===== config.mk =====
export PLATFORM = ihp-sg13g2
export DESIGN_NAME = scandoubler_framing
export DESIGN_NICKNAME = d
export VERILOG_FILES = /design/src/rtl/scandoubler_pkg.sv /design/src/rtl/scandoubler_outtiming.sv /design/src/rtl/scandoubler_framing.sv
export SDC_FILE = /design/constraint.sdc
export NUM_CORES = 1
export LEC_CHECK = 0
export BUFFER_PORTS_ARGS = -buffer_cell sg13g2_buf_2
export CORE_MARGIN = 22
export CORE_UTILIZATION = 61
export DETAILED_ROUTE_END_ITERATION = 8
export PLACE_DENSITY = 0.82
export SYNTH_ARGS = -nofsm -noshare
export SYNTH_HDL_FRONTEND = slang
export SYNTH_SLANG_ARGS = --single-unit

===== constraint.sdc =====
create_clock -name clk_sys -period 2.03 [get_ports clk_sys]
set_clock_uncertainty 0.2 [all_clocks]
set_input_delay 0.406 -clock clk_sys [delete_from_list [all_inputs] [get_ports clk_sys]]
set_output_delay 0.406 -clock clk_sys [all_outputs]
set_load 0.01 [all_outputs]

===== src/rtl/scandoubler_pkg.sv =====
// rtl/scandoubler_pkg.sv - shared state encoding and address saturation helper for the scandoubler framing block
package scandoubler_pkg;

    typedef enum logic [1:0] {
        SEARCH  = 2'd0,
        MEASURE = 2'd1,
        LOCKED  = 2'd2
    } sd_state_t;

    // Largest line-buffer address for a given address width (HCNT_MAX = 2**width-1)
    function automatic int unsigned hcnt_max(input int unsigned width);
        return (32'd1 << width) - 32'd1;
    endfunction

endpackage


===== src/rtl/scandoubler_outtiming.sv =====
// rtl/scandoubler_outtiming.sv - pe_out-rate read address and doubled hsync generator
module scandoubler_outtiming
    import scandoubler_pkg::*;
#(
    parameter int HCNT_WIDTH  = 10,
    parameter int HSCNT_WIDTH = 12
) (
    input  logic                   clk_sys,
    input  logic                   reset,
    input  logic                   pe_out,
    input  logic                   locked,
    input  logic                   restart_pend,
    input  logic [HSCNT_WIDTH-1:0] line_len,
    input  logic [HSCNT_WIDTH-1:0] hs_len,
    output logic [HCNT_WIDTH-1:0]  sd_hcnt,
    output logic                   hs_sd,
    output logic                   pend_clr
);

    localparam logic [HCNT_WIDTH-1:0] SD_MAX = HCNT_WIDTH'(hcnt_max(HCNT_WIDTH));

    logic [HCNT_WIDTH-1:0]  sd_next;
    logic [HSCNT_WIDTH-1:0] sd_wide;
    logic [HSCNT_WIDTH-1:0] hs_half;

    // Wrap compare is done at full counter width so a line longer than the
    // buffer never matches and the read address just parks at the top
    assign sd_wide  = HSCNT_WIDTH'(sd_hcnt);
    assign hs_half  = hs_len >> 1;
    assign pend_clr = pe_out & locked & restart_pend;

    // Next read address: restart beats wrap, wrap beats increment
    always_comb begin
        sd_next = sd_hcnt;
        if (restart_pend) begin
            sd_next = '0;
        end else if (sd_wide == line_len - HSCNT_WIDTH'(1)) begin
            sd_next = '0;
        end else if (sd_hcnt != SD_MAX) begin
            sd_next = sd_hcnt + HCNT_WIDTH'(1);
        end
    end

    // Output line replay; held idle whenever no valid line length is held
    always_ff @(posedge clk_sys) begin
        if (reset) begin
            sd_hcnt <= '0;
            hs_sd   <= 1'b0;
        end else if (pe_out) begin
            if (!locked) begin
                sd_hcnt <= '0;
                hs_sd   <= 1'b0;
            end else begin
                sd_hcnt <= sd_next;
                hs_sd   <= (HSCNT_WIDTH'(sd_next) < hs_half);
            end
        end
    end

endmodule


===== src/rtl/scandoubler_framing.sv =====
// rtl/scandoubler_framing.sv - input line measurement and framing for the scandoubler line buffer
module scandoubler_framing
    import scandoubler_pkg::*;
#(
    parameter int HCNT_WIDTH  = 10,
    parameter int HSCNT_WIDTH = 12
) (
    input  logic                  clk_sys,
    input  logic                  reset,
    input  logic                  pe_in,
    input  logic                  pe_out,
    input  logic                  hs_in,
    output logic [HCNT_WIDTH-1:0] hcnt,
    output logic [HCNT_WIDTH-1:0] sd_hcnt,
    output logic                  line_toggle,
    output logic                  hs_sd,
    output logic                  locked
);

    localparam logic [HSCNT_WIDTH-1:0] PCNT_MAX   = '1;
    localparam logic [HSCNT_WIDTH-1:0] HCNT_MAX_W = HSCNT_WIDTH'(hcnt_max(HCNT_WIDTH));

    sd_state_t              state_q, state_d;
    logic                   hs_prev;
    logic                   rise, fall;
    logic [HSCNT_WIDTH-1:0] pcnt, pcnt_next, len_capture;
    logic [HSCNT_WIDTH-1:0] line_len, hs_len;
    logic [HCNT_WIDTH-1:0]  hcnt_next;
    logic                   restart_pend, pend_clr;

    assign rise   = hs_in & ~hs_prev;
    assign fall   = ~hs_in & hs_prev;
    assign locked = (state_q == LOCKED);

    // A measured length saturates rather than wrapping to zero
    assign len_capture = (pcnt == PCNT_MAX) ? PCNT_MAX : pcnt + HSCNT_WIDTH'(1);

    // Write address follows the pixel count but sticks at the top of the buffer
    assign hcnt_next = (pcnt_next > HCNT_MAX_W) ? HCNT_MAX_W[HCNT_WIDTH-1:0]
                                                : pcnt_next[HCNT_WIDTH-1:0];

    // Next pixel count: restart on hsync rise, otherwise count up and saturate
    always_comb begin
        pcnt_next = pcnt;
        if (rise) begin
            pcnt_next = '0;
        end else if (pcnt != PCNT_MAX) begin
            pcnt_next = pcnt + HSCNT_WIDTH'(1);
        end
    end

    // Lock state: two rises to lock, an endless line drops back to searching
    always_comb begin
        state_d = state_q;
        if (pe_in) begin
            case (state_q)
                SEARCH:  if (rise) state_d = MEASURE;
                MEASURE: begin
                    if (rise) state_d = LOCKED;
                    else if (pcnt == PCNT_MAX) state_d = SEARCH;
                end
                LOCKED:  if (!rise && pcnt == PCNT_MAX) state_d = SEARCH;
                default: state_d = SEARCH;
            endcase
        end
    end

    // State register
    always_ff @(posedge clk_sys) begin
        if (reset) state_q <= SEARCH;
        else       state_q <= state_d;
    end

    // Input-rate measurement of line length and hsync width
    always_ff @(posedge clk_sys) begin
        if (reset) begin
            hs_prev     <= 1'b0;
            pcnt        <= '0;
            hcnt        <= '0;
            line_toggle <= 1'b0;
            line_len    <= '0;
            hs_len      <= '0;
        end else if (pe_in) begin
            hs_prev <= hs_in;
            pcnt    <= pcnt_next;
            hcnt    <= hcnt_next;
            if (rise) begin
                line_toggle <= ~line_toggle;
                if (state_q != SEARCH) line_len <= len_capture;
            end
            if (fall) hs_len <= len_capture;
        end
    end

    // Restart request handed to the output side; a new rise wins over consumption
    always_ff @(posedge clk_sys) begin
        if (reset)               restart_pend <= 1'b0;
        else if (pe_in && rise)  restart_pend <= 1'b1;
        else if (pend_clr)       restart_pend <= 1'b0;
    end

    scandoubler_outtiming #(
        .HCNT_WIDTH  (HCNT_WIDTH),
        .HSCNT_WIDTH (HSCNT_WIDTH)
    ) u_outtiming (
        .clk_sys      (clk_sys),
        .reset        (reset),
        .pe_out       (pe_out),
        .locked       (locked),
        .restart_pend (restart_pend),
        .line_len     (line_len),
        .hs_len       (hs_len),
        .sd_hcnt      (sd_hcnt),
        .hs_sd        (hs_sd),
        .pend_clr     (pend_clr)
    );

endmodule


# Word-level counts from Yosys, hierarchy flattened
# Index checks and enable logic that the tools add are counted.
dict set report word_totals {
  output_inout_bits 23
  register_bits 62
}
dict set report classes {
  order_cmp 2
  n_eq_ne 9
  n_bitwise 7
  muxes 16
  reduce_logical 10
  addsub 3
}
# op n
set op_table {}
lappend op_table {{2-to-1 mux 10 bit} 5}
lappend op_table {{2-to-1 mux 12 bit} 3}
lappend op_table {{adder 12 x 1 -> 12 bit, second input constant} 1}
lappend op_table {{== test 10 x 12 -> 1 bit} 1}
lappend op_table {{== test 12 bit, second input constant} 1}
lappend op_table {{greater-than comparator 12 x 10 -> 1 bit, second input constant} 1}
lappend op_table {{inequality test 12 bit, second input constant} 1}
lappend op_table {{subtractor 12 x 1 -> 12 bit, second input constant} 1}
lappend op_table {{less-than comparator 10 x 11 -> 1 bit} 1}
lappend op_table {{adder 10 x 1 -> 10 bit, second input constant} 1}
lappend op_table {{inequality test 10 bit, second input constant} 1}
lappend op_table {{2-to-1 mux 2 bit} 4}
lappend op_table {{one-hot mux 2 bit (3 select lines)} 1}
lappend op_table {{bitwise AND 1 bit} 4}
lappend op_table {{inequality test 2 bit, second input constant} 2}
lappend op_table {{AND reduction 2 bit} 2}
lappend op_table {{AND reduction 4 bit} 1}
lappend op_table {{nonzero test 2 bit} 2}
lappend op_table {{2-to-1 mux 1 bit} 3}
lappend op_table {{inequality test 3 bit, second input constant} 1}
lappend op_table {{inverter 1 bit} 3}
lappend op_table {{AND reduction 3 bit} 1}
lappend op_table {{== test 2 x 1 -> 1 bit, second input constant} 1}
lappend op_table {{== test 2 bit, second input constant} 1}
lappend op_table {{other kinds (3)} 4}

# Logic depth before layout (Yosys ltp)
# Gate-level depths: netlist of run 1.
dict set report depth {
  word_depth 6
  mapped_depth 12
}

# Modules after synthesis
# From an unflattened synthesis of run 1, not the netlist that was laid out.
dict set report unflattened {
  hier_cells 507
  area_unflattened_um2 7195.6
}
# module n_inst area_each_um2 cells_each seq_area_each_um2
set by_module_without_submodules {}
lappend by_module_without_submodules {scandoubler_framing 1 4548.6 287 2498.4}
lappend by_module_without_submodules {scandoubler_outtiming 1 2647.0 220 538.9}

# Worst setup path before layout of run 1
# No wires, ideal clock.
dict set report synth_path {
  kind {reg2reg}
  startpoint {register pcnt[0]}
  endpoint {register hcnt[4]}
  path_stages_with_launch 13
  n_path_buf 5
  t_arrival_ns 1.399
  path_slack_ns 0.305
  setup_ns 0.126
  required_time_ns 1.704
  path_cell_list {dfrbpq_1 -> buf_8 -> and4_1 -> buf_8 -> and4_1 -> and4_1 -> buf_2 -> nand3_1 -> buf_4 -> buf_8 -> o21ai_1 -> a21oi_2 -> nor3_2}
}
dict set report synth_between {
  elab_chain_cells 5
  word_cells_on_any_way 6
}
# element line_no
set synth_rtl {}
lappend synth_rtl {{start, declared} scandoubler_framing.sv:26} ;# logic [HSCNT_WIDTH-1:0] pcnt, pcnt_next, len_capture;
lappend synth_rtl {{start signal, assigned} scandoubler_framing.sv:85} ;# pcnt <= pcnt_next;
lappend synth_rtl {{adder 12 x 1 -> 12 bit / inequality test 12 bit (equally long branches)} {scandoubler_framing.sv:48, scandoubler_framing.sv:47}}
lappend synth_rtl {{2-to-1 mux 12 bit *} scandoubler_framing.sv:47} ;# end else if (pcnt != PCNT_MAX) begin
lappend synth_rtl {{2-to-1 mux 12 bit *} scandoubler_framing.sv:45} ;# if (rise) begin
lappend synth_rtl {{greater-than comparator 12 x 10 -> 1 bit} scandoubler_framing.sv:39} ;# assign hcnt_next = (pcnt_next > HCNT_MAX_W) ? HCNT_MAX_W[HCNT_WIDTH-1:0]
lappend synth_rtl {{2-to-1 mux 10 bit *} scandoubler_framing.sv:39}
lappend synth_rtl {{end signal, assigned} scandoubler_framing.sv:86} ;# hcnt <= hcnt_next;
lappend synth_rtl {{end, declared} scandoubler_framing.sv:13} ;# output logic [HCNT_WIDTH-1:0] hcnt,
# Every way passes the cells marked *; elsewhere a longest branch is shown, timed or not.
# A chain may end at the register's enable or synchronous reset.

# Worst setup path after layout of run 1
dict set report layout_path {
  startpoint {register line_len[6]}
  endpoint {register u_outtiming.hs_sd}
}
dict set report layout_between {
  elab_chain_cells 6
}
# element line_no
set layout_rtl {}
lappend layout_rtl {{start, declared} scandoubler_framing.sv:27} ;# logic [HSCNT_WIDTH-1:0] line_len, hs_len;
lappend layout_rtl {{start signal, assigned} scandoubler_framing.sv:89} ;# if (state_q != SEARCH) line_len <= len_capture;
lappend layout_rtl {{subtractor 12 x 1 -> 12 bit} scandoubler_outtiming.sv:37} ;# end else if (sd_wide == line_len - HSCNT_WIDTH'(1)) begin
lappend layout_rtl {{== test 10 x 12 -> 1 bit} scandoubler_outtiming.sv:37}
lappend layout_rtl {{2-to-1 mux 10 bit} scandoubler_outtiming.sv:37}
lappend layout_rtl {{2-to-1 mux 10 bit} scandoubler_outtiming.sv:35} ;# if (restart_pend) begin
lappend layout_rtl {{less-than comparator 10 x 11 -> 1 bit} scandoubler_outtiming.sv:55} ;# hs_sd <= (HSCNT_WIDTH'(sd_next) < hs_half);
lappend layout_rtl {{2-to-1 mux 1 bit} scandoubler_outtiming.sv:50} ;# if (!locked) begin
lappend layout_rtl {{end signal, assigned} scandoubler_outtiming.sv:55}
lappend layout_rtl {{end, declared} scandoubler_outtiming.sv:16} ;# output logic hs_sd,
# No other way between the ends.

==> impl_metrics.toml, run 1 <==
[run]
maxCapViolCount = 0

[sta]
setup_viol = 0
hold_viol_final = 0
whs_ns = 0.0431
fmax_mhz = 517
fin_setup_tns_ns = 0
period_needed_ns = 1.94
fin_crit_sh_pct = 95.4
tightest_slew_ns = 0.320
rsz0062_at_grt = "no"
drv_fanout = 1
drv_slew = 0
slew_headroom_pct = 87.2

[route]
wl_metal2_um = 6950
via_per_inst = 6.18
dr.pass1.iters = 4
topRoutingLayerUsed = "Metal5"
wl_metal4_um = 1020
drc_errors = 0
vias = 3670
wl_um = 13000
wl_metal3_um = 5000
drt-initial-drc-count = 272
ant_nets = 0
avgRoutedWirePerCell_um = 21.9

[critical_path]
rrSetupSlack_ns = 0.09
rr_startpoint = "line_len[6]$_SDFFE_PP0P_"
cp-startpoint = "line_len[6]$_SDFFE_PP0P_"
critPathRequiredTime_ns = 2.00
worstSetupEndpoint = "u_outtiming.hs_sd$_SDFFE_PP0P_"
endpoint_kind = "flip-flop"
ff2ff_path_depth = 8
path_class = "reg2reg"
start_kind = "flip-flop"
crit_fanout = 4
cp.arrival_ns = 1.91
r2r_end = "u_outtiming.hs_sd$_SDFFE_PP0P_"

[clocking]
clk_latency_ns = 0.33
cts_max_level = 4
cts_tree = "done"
root_buffer = "buf_4"
cts_hold_buf = 0
cts.sinks = 61
clk_path_buf_depth = 2
cts_buffers = 17
path_clk_slew_ns = 0.03

[min_path]
hp-class = "in2reg"
worstHoldPathCells = 2

[cells_and_area]
num-fill-cells = 549
layout.nets = 598
diodes = 0
layout_common_cells = "nor2_1 (75), dfrbpq_1 (61), tiehi (61)"
multi_input_area_um2 = 3470
seq_area_um2 = 2990
drive_gt1_share_pct = 9.60
final_common_cell = "nor2_1"
syn_to_final_growth_pct = 15.2

[synthesis]
ys_ff_latch = 61
avgSynthCellArea_um2 = 14.5
synth_top_cells_by_area = "dfrbpq_1 (43%), nor2_1 (7.8%), a21oi_1 (7.6%)"
yosysSeqAreaShare_pct = 43.0
syn_inst = 480
synth_area_um2 = 6940
yosysTopAreaCell = "dfrbpq_1"
yosys.area.top_type_share_pct = 43.0
ys_types = 34
yosys_warnings = 1

[floorplanning]
die_y_um = 151
io-pin-count = 28
taps = 0
initial_core_util_pct = 61.6
row_count = 28
coreArea_um2 = 11300
fp.dieArea_um2 = 22700
fp.dieW_um = 151

[status]
status = "finished, violations left"
violations = "max-fanout violations"

[global_routing]
grt_max_degree = 17
grt.overflow.total = 0
antenna_found_initial = 0
track_usage_pct = 8.10
grt_pass1_wl_um = 20900
grt_pass1_vias = 3481

[power_and_ir_drop]
power.density_nw_per_um2 = 347
p_leak_nw = 243
vdd.ir_drop.worst_mv = 2.91

[placed_design]
io_buffers = 27
place_congestion = 0.483
hpwl_um = 9990
[flip-flops by register name, indices dropped and copies added (netlist names)]
signal / flops
hs_len: 11
line_len: 12
pcnt: 12
u_outtiming.sd_hcnt: 10
u_outtiming.hs_sd: 1
hs_prev: 1
state_q: 2
hcnt: 10
restart_pend: 1
line_toggle: 1
[where the power goes]
part	switching (mW)	internal, mW
Clock	0.335	0.596
Combinational	0.104	0.0619
Sequential	0.0169	1.66
[stage by stage]
stage               std cells  util, %  setup WS, ns  cell area, um^2  total power [mW]
global route              594     70.9       0.00362             8000              2.87
CTS                       592     70.7        0.0754             7970              2.80
floorplan                 540        -         0.305             7380              1.81
finish                    594     70.9        0.0944             8000              2.78
global placement          572     67.0         0.153             7560              1.85
detailed placement        572     67.0         0.105             7560              1.85
[cells by family (layout without fill, tap and decap cells)]
| group | Yosys count | count (layout) | share of synthesized area (%) |
|---|---|---|---|
| muxes | 4 | 4 | 1.05 |
| DFF | 61 | 61 | 43.0 |
| other | 1 | 61 | 0.105 |
| AOI/OAI and AO/OA | 103 | 103 | 14.9 |
| and+or+nand+nor | 240 | 240 | 30.9 |
| xor gates and xnor gates | 14 | 14 | 2.93 |
| buffers and inverters | 57 | 111 | 7.03 |
[critical path, cell delays in order (launching register included)]
cell and delay (ns):
dfrbpq_1 0.21, or4_1 0.26, or2_1 0.13, a221oi_1 0.23
nor4_2 0.11, a221oi_1 0.28, xor2_1 0.16, nor4_1 0.05
a221oi_1 0.15
[cell type report]
cell class / count / share of cell area [%]
tie cells: 61 / 5.53
inverters: 14 / 0.953
repair buffers: 77 / 7.62
flip-flops and latches: 61 / 37.4
multi-input cells: 361 / 43.4
clock inverters: 3 / 0.204
clock buffers: 17 / 4.90
[worst min-delay path by stage]
| stage | from | to | slack (ns) |
|---|---|---|---|
| finish | reset | hs_len[11]$_SDFFE_PP0P_ | 0.04 |
| global route | reset | hs_len[11]$_SDFFE_PP0P_ | 0.02 |
| CTS | reset | hs_len[11]$_SDFFE_PP0P_ | 0.02 |
| detailed placement | hcnt[6]$_SDFFE_PP0P_ | hcnt[6]$_SDFFE_PP0P_ | 0.09 |
| global placement | hcnt[8]$_SDFFE_PP0P_ | hcnt[8]$_SDFFE_PP0P_ | 0.09 |
| floorplan | line_len[11]$_SDFFE_PP0P_ | line_len[11]$_SDFFE_PP0P_ | 0.08 |
[per-layer routing]
| layer | vias to the layer above | global-route usage (%) |
|---|---|---|
| Metal5 | - | 0 |
| Metal4 | 2 | 0.503 |
| Metal3 | 165 | 11.2 |
| Metal2 | 1630 | 22.1 |
| Metal1 | 1873 | - |
[synthesized netlist by cell type]
master	count
or4_1	2
buf_4	3
nand3b_1	2
inv_1	14
tiehi	1
mux2_1	4
and3_1	2
buf_8	4
nand2b_1	9
and4_1	7
or2_1	9
dfrbpq_1	61
a21oi_2	3
a22oi_1	8
a21o_1	6
xor2_1	6
buf_1	29
xnor2_1	8
nor2_1	75
nor2b_1	16
nor3_2	3
a21oi_1	58
or3_1	4
nand3_1	18
a221oi_1	9
nor4_1	7
buf_2	7
and2_1	10
nor4_2	2
nand4_1	7
o21ai_1	19
nand2_2	1
nor3_1	41
nand2_1	25
[what timing repair did]
item,4_1_cts,5_1_grt
setup buffers,0,2
endpoints found under the setup margin,0,11
resized for setup,0,4
No activity file was read; power rests on OpenSTA's default activity.
==> inputs of run 2 (changes only) <==
--- a/config.mk
+++ b/config.mk
@@ -5,10 +5,11 @@
 export SDC_FILE = /design/constraint.sdc
 export NUM_CORES = 1
 export LEC_CHECK = 0
-export BUFFER_PORTS_ARGS = -buffer_cell sg13g2_buf_2
 export CORE_MARGIN = 22
-export CORE_UTILIZATION = 61
+export CORE_UTILIZATION = 63
 export DETAILED_ROUTE_END_ITERATION = 8
+export DONT_BUFFER_PORTS = 1
+export GPL_TIMING_DRIVEN = 0
 export PLACE_DENSITY = 0.82
 export SYNTH_ARGS = -nofsm -noshare
 export SYNTH_HDL_FRONTEND = slang
==> run 2 against run 1 <==
The run still ends with max-fanout violations unresolved. Sequential share of layout area down 0.86 points. Sequential cell count unchanged. First-iteration DRC count up 14%. Sequential power is essentially flat. Count of clock-buffer cells in the layout unchanged. Global-route usage increased by 0.96 points. Final cell count increased by 0.67%. Critical path type unchanged.
==> impl_metrics.toml, run 2 (synthesis gave the netlist of run 1 again) <==
[global_routing]
grt_pass1_wl_um = 22700
grt.overflow.total = 0
grt_max_degree = 17
grt_pass1_vias = 3582
antenna_found_initial = 0
track_usage_pct = 9.06

[clocking]
clk_path_buf_depth = 2
clk_latency_ns = 0.33
root_buffer = "buf_4"
cts.sinks = 61
cts_buffers = 17
cts_max_level = 4
cts_tree = "done"
path_clk_slew_ns = 0.03

[sta]
drv_fanout = 1
tightest_slew_ns = 0.331
fin_crit_sh_pct = 96.1
hold_viol_final = 0
fmax_mhz = 513
period_needed_ns = 1.95
setup_slack_ns = 0.0793
slew_headroom_pct = 86.8
setup_viol = 0
drv_slew = 0
rsz0062_at_grt = "yes"

[critical_path]
endpoint_kind = "flip-flop"
crit_buf_inv = 4
worst_path_dominant_cell_family = "simple AND/OR/NAND/NOR gates"
crit_fanout = 8
cp-startpoint = "u_outtiming.sd_hcnt[2]$_SDFFE_PP0P_"
slowest_delay_ns = 0.20
path_class = "reg2reg"
path_cells = "buf_4, buf_8, and4_1, and4_1, buf_8, nand4_1, buf_2, a21o_1, nand4_1, nand4_1, o21ai_1, a221oi_1"
rr_startpoint = "u_outtiming.sd_hcnt[2]$_SDFFE_PP0P_"
start_kind = "flip-flop"
worst_path_max_delay_cell = "dfrbpq_2"
cpMostUsedCell = "nand4_1"
cp.arrival_ns = 1.93
critPathRequiredTime_ns = 2.01

[route]
dr.pass1.iters = 5
wl_um = 14900
avgRoutedWirePerCell_um = 24.9
drt-initial-drc-count = 311
drc_errors = 0
ant_nets = 0
via_per_inst = 6.53
vias = 3904

[placed_design]
dp_worst_setup_slack_ns = -0.197
io_buffers = 0
hpwl_um = 11300
place_congestion = 0.493

[power_and_ir_drop]
power_mw = 2.80
p_leak_nw = 197
power.density_nw_per_um2 = 341
vdd.ir_drop.worst_mv = 2.92

[cells_and_area]
layout.nets = 602
layout_common_cells = "nor2_1 (73), tiehi (61), buf_1 (59)"
final_common_cell = "nor2_1"
reg.largest.list = "line_len x12, pcnt x12, hs_len x11"
diodes = 0
drive_gt1_share_pct = 10.4
syn_to_final_growth_pct = 18.2

[floorplanning]
initial_core_util_pct = 65.0
taps = 0
row_count = 27
io-pin-count = 28
fp.dieW_um = 149
die_y_um = 149
fp.dieArea_um2 = 22200
coreArea_um2 = 10700

[status]
status = "finished, violations left"
violations = "max-fanout violations"

[run]
maxCapViolCount = 0

[min_path]
hp-class = "in2reg"
worstHoldStart = "hs_in"
-- run 2: cell count changes in the layout (fill, tap and decap cells not counted), moves of 3 or more --
cell	before	now
buf_2	28	9
buf_1	49	59
buf_4	1	7
buf_8	16	22
dfrbpq_1	61	57
dfrbpq_2	0	4
nor3_1	40	37
nor3_2	4	7
-- run 2: worst paths after layout --
check / endpoint / slack, ns / cells after the start
setup reg to reg: u_outtiming.hs_sd$_SDFFE_PP0P_ / 0.08 / 12
setup / recovery: u_outtiming.hs_sd$_SDFFE_PP0P_ / 0.08 / 12
hold / removal: hs_len[2]$_SDFFE_PP0P_ / 0.10 / 3
hold reg to reg: line_len[11]$_SDFFE_PP0P_ / 0.11 / 2
-- run 2: what timing repair did --
item                                    in CTS  in global routing
endpoints found under the setup margin      17                 35
hold buffers                                 0                  1
pin swaps                                    8                 11
setup buffers                                5                  5
resized for setup                            9                 19
hold endpoints to repair                     0                  1
-- run 2: tightest hold or removal path, stage by stage --
cell,delay [ns]
nor3_1,0.06
nor2_1,0.08
nor3_1,0.05
-- run 2: metrics by stage --
stage,cell area (um^2),util [%],hold WS [ns],TNS (ns),instances
2_1_floorplan,7380,-,0.0814,0,540
3_3_place_gp,7380,69.1,0.106,0,540
3_5_place_dp,7580,71.0,0.107,-1.72,568
4_1_cts,8070,75.5,0.000249,0,593
5_1_grt,8210,76.9,0.0904,-0.0193,598
6_report,8210,76.9,0.104,0,598
-- run 2: per-layer routing --
layer	track usage (%)	wire length (um)
Metal5	0	2
Metal4	0.444	1220
Metal3	13.6	6300
Metal2	23.4	7340
-- run 2: power breakdown --
part	switching (mW)	internal (mW)
combinational	0.113	0.0638
sequential	0.0203	1.66
clock	0.340	0.596
total	0.473	2.32
-- run 2: layout make-up --
cell class / count / area [um^2]
inverter: 14 / 76.2
multi-input combinational: 361 / 3530
tie: 61 / 443
sequential: 61 / 3000
clock buffer: 17 / 392
timing repair buffer: 39 / 336
fill: 485 / 2470
buffer: 42 / 419
clock inverter: 3 / 16.3
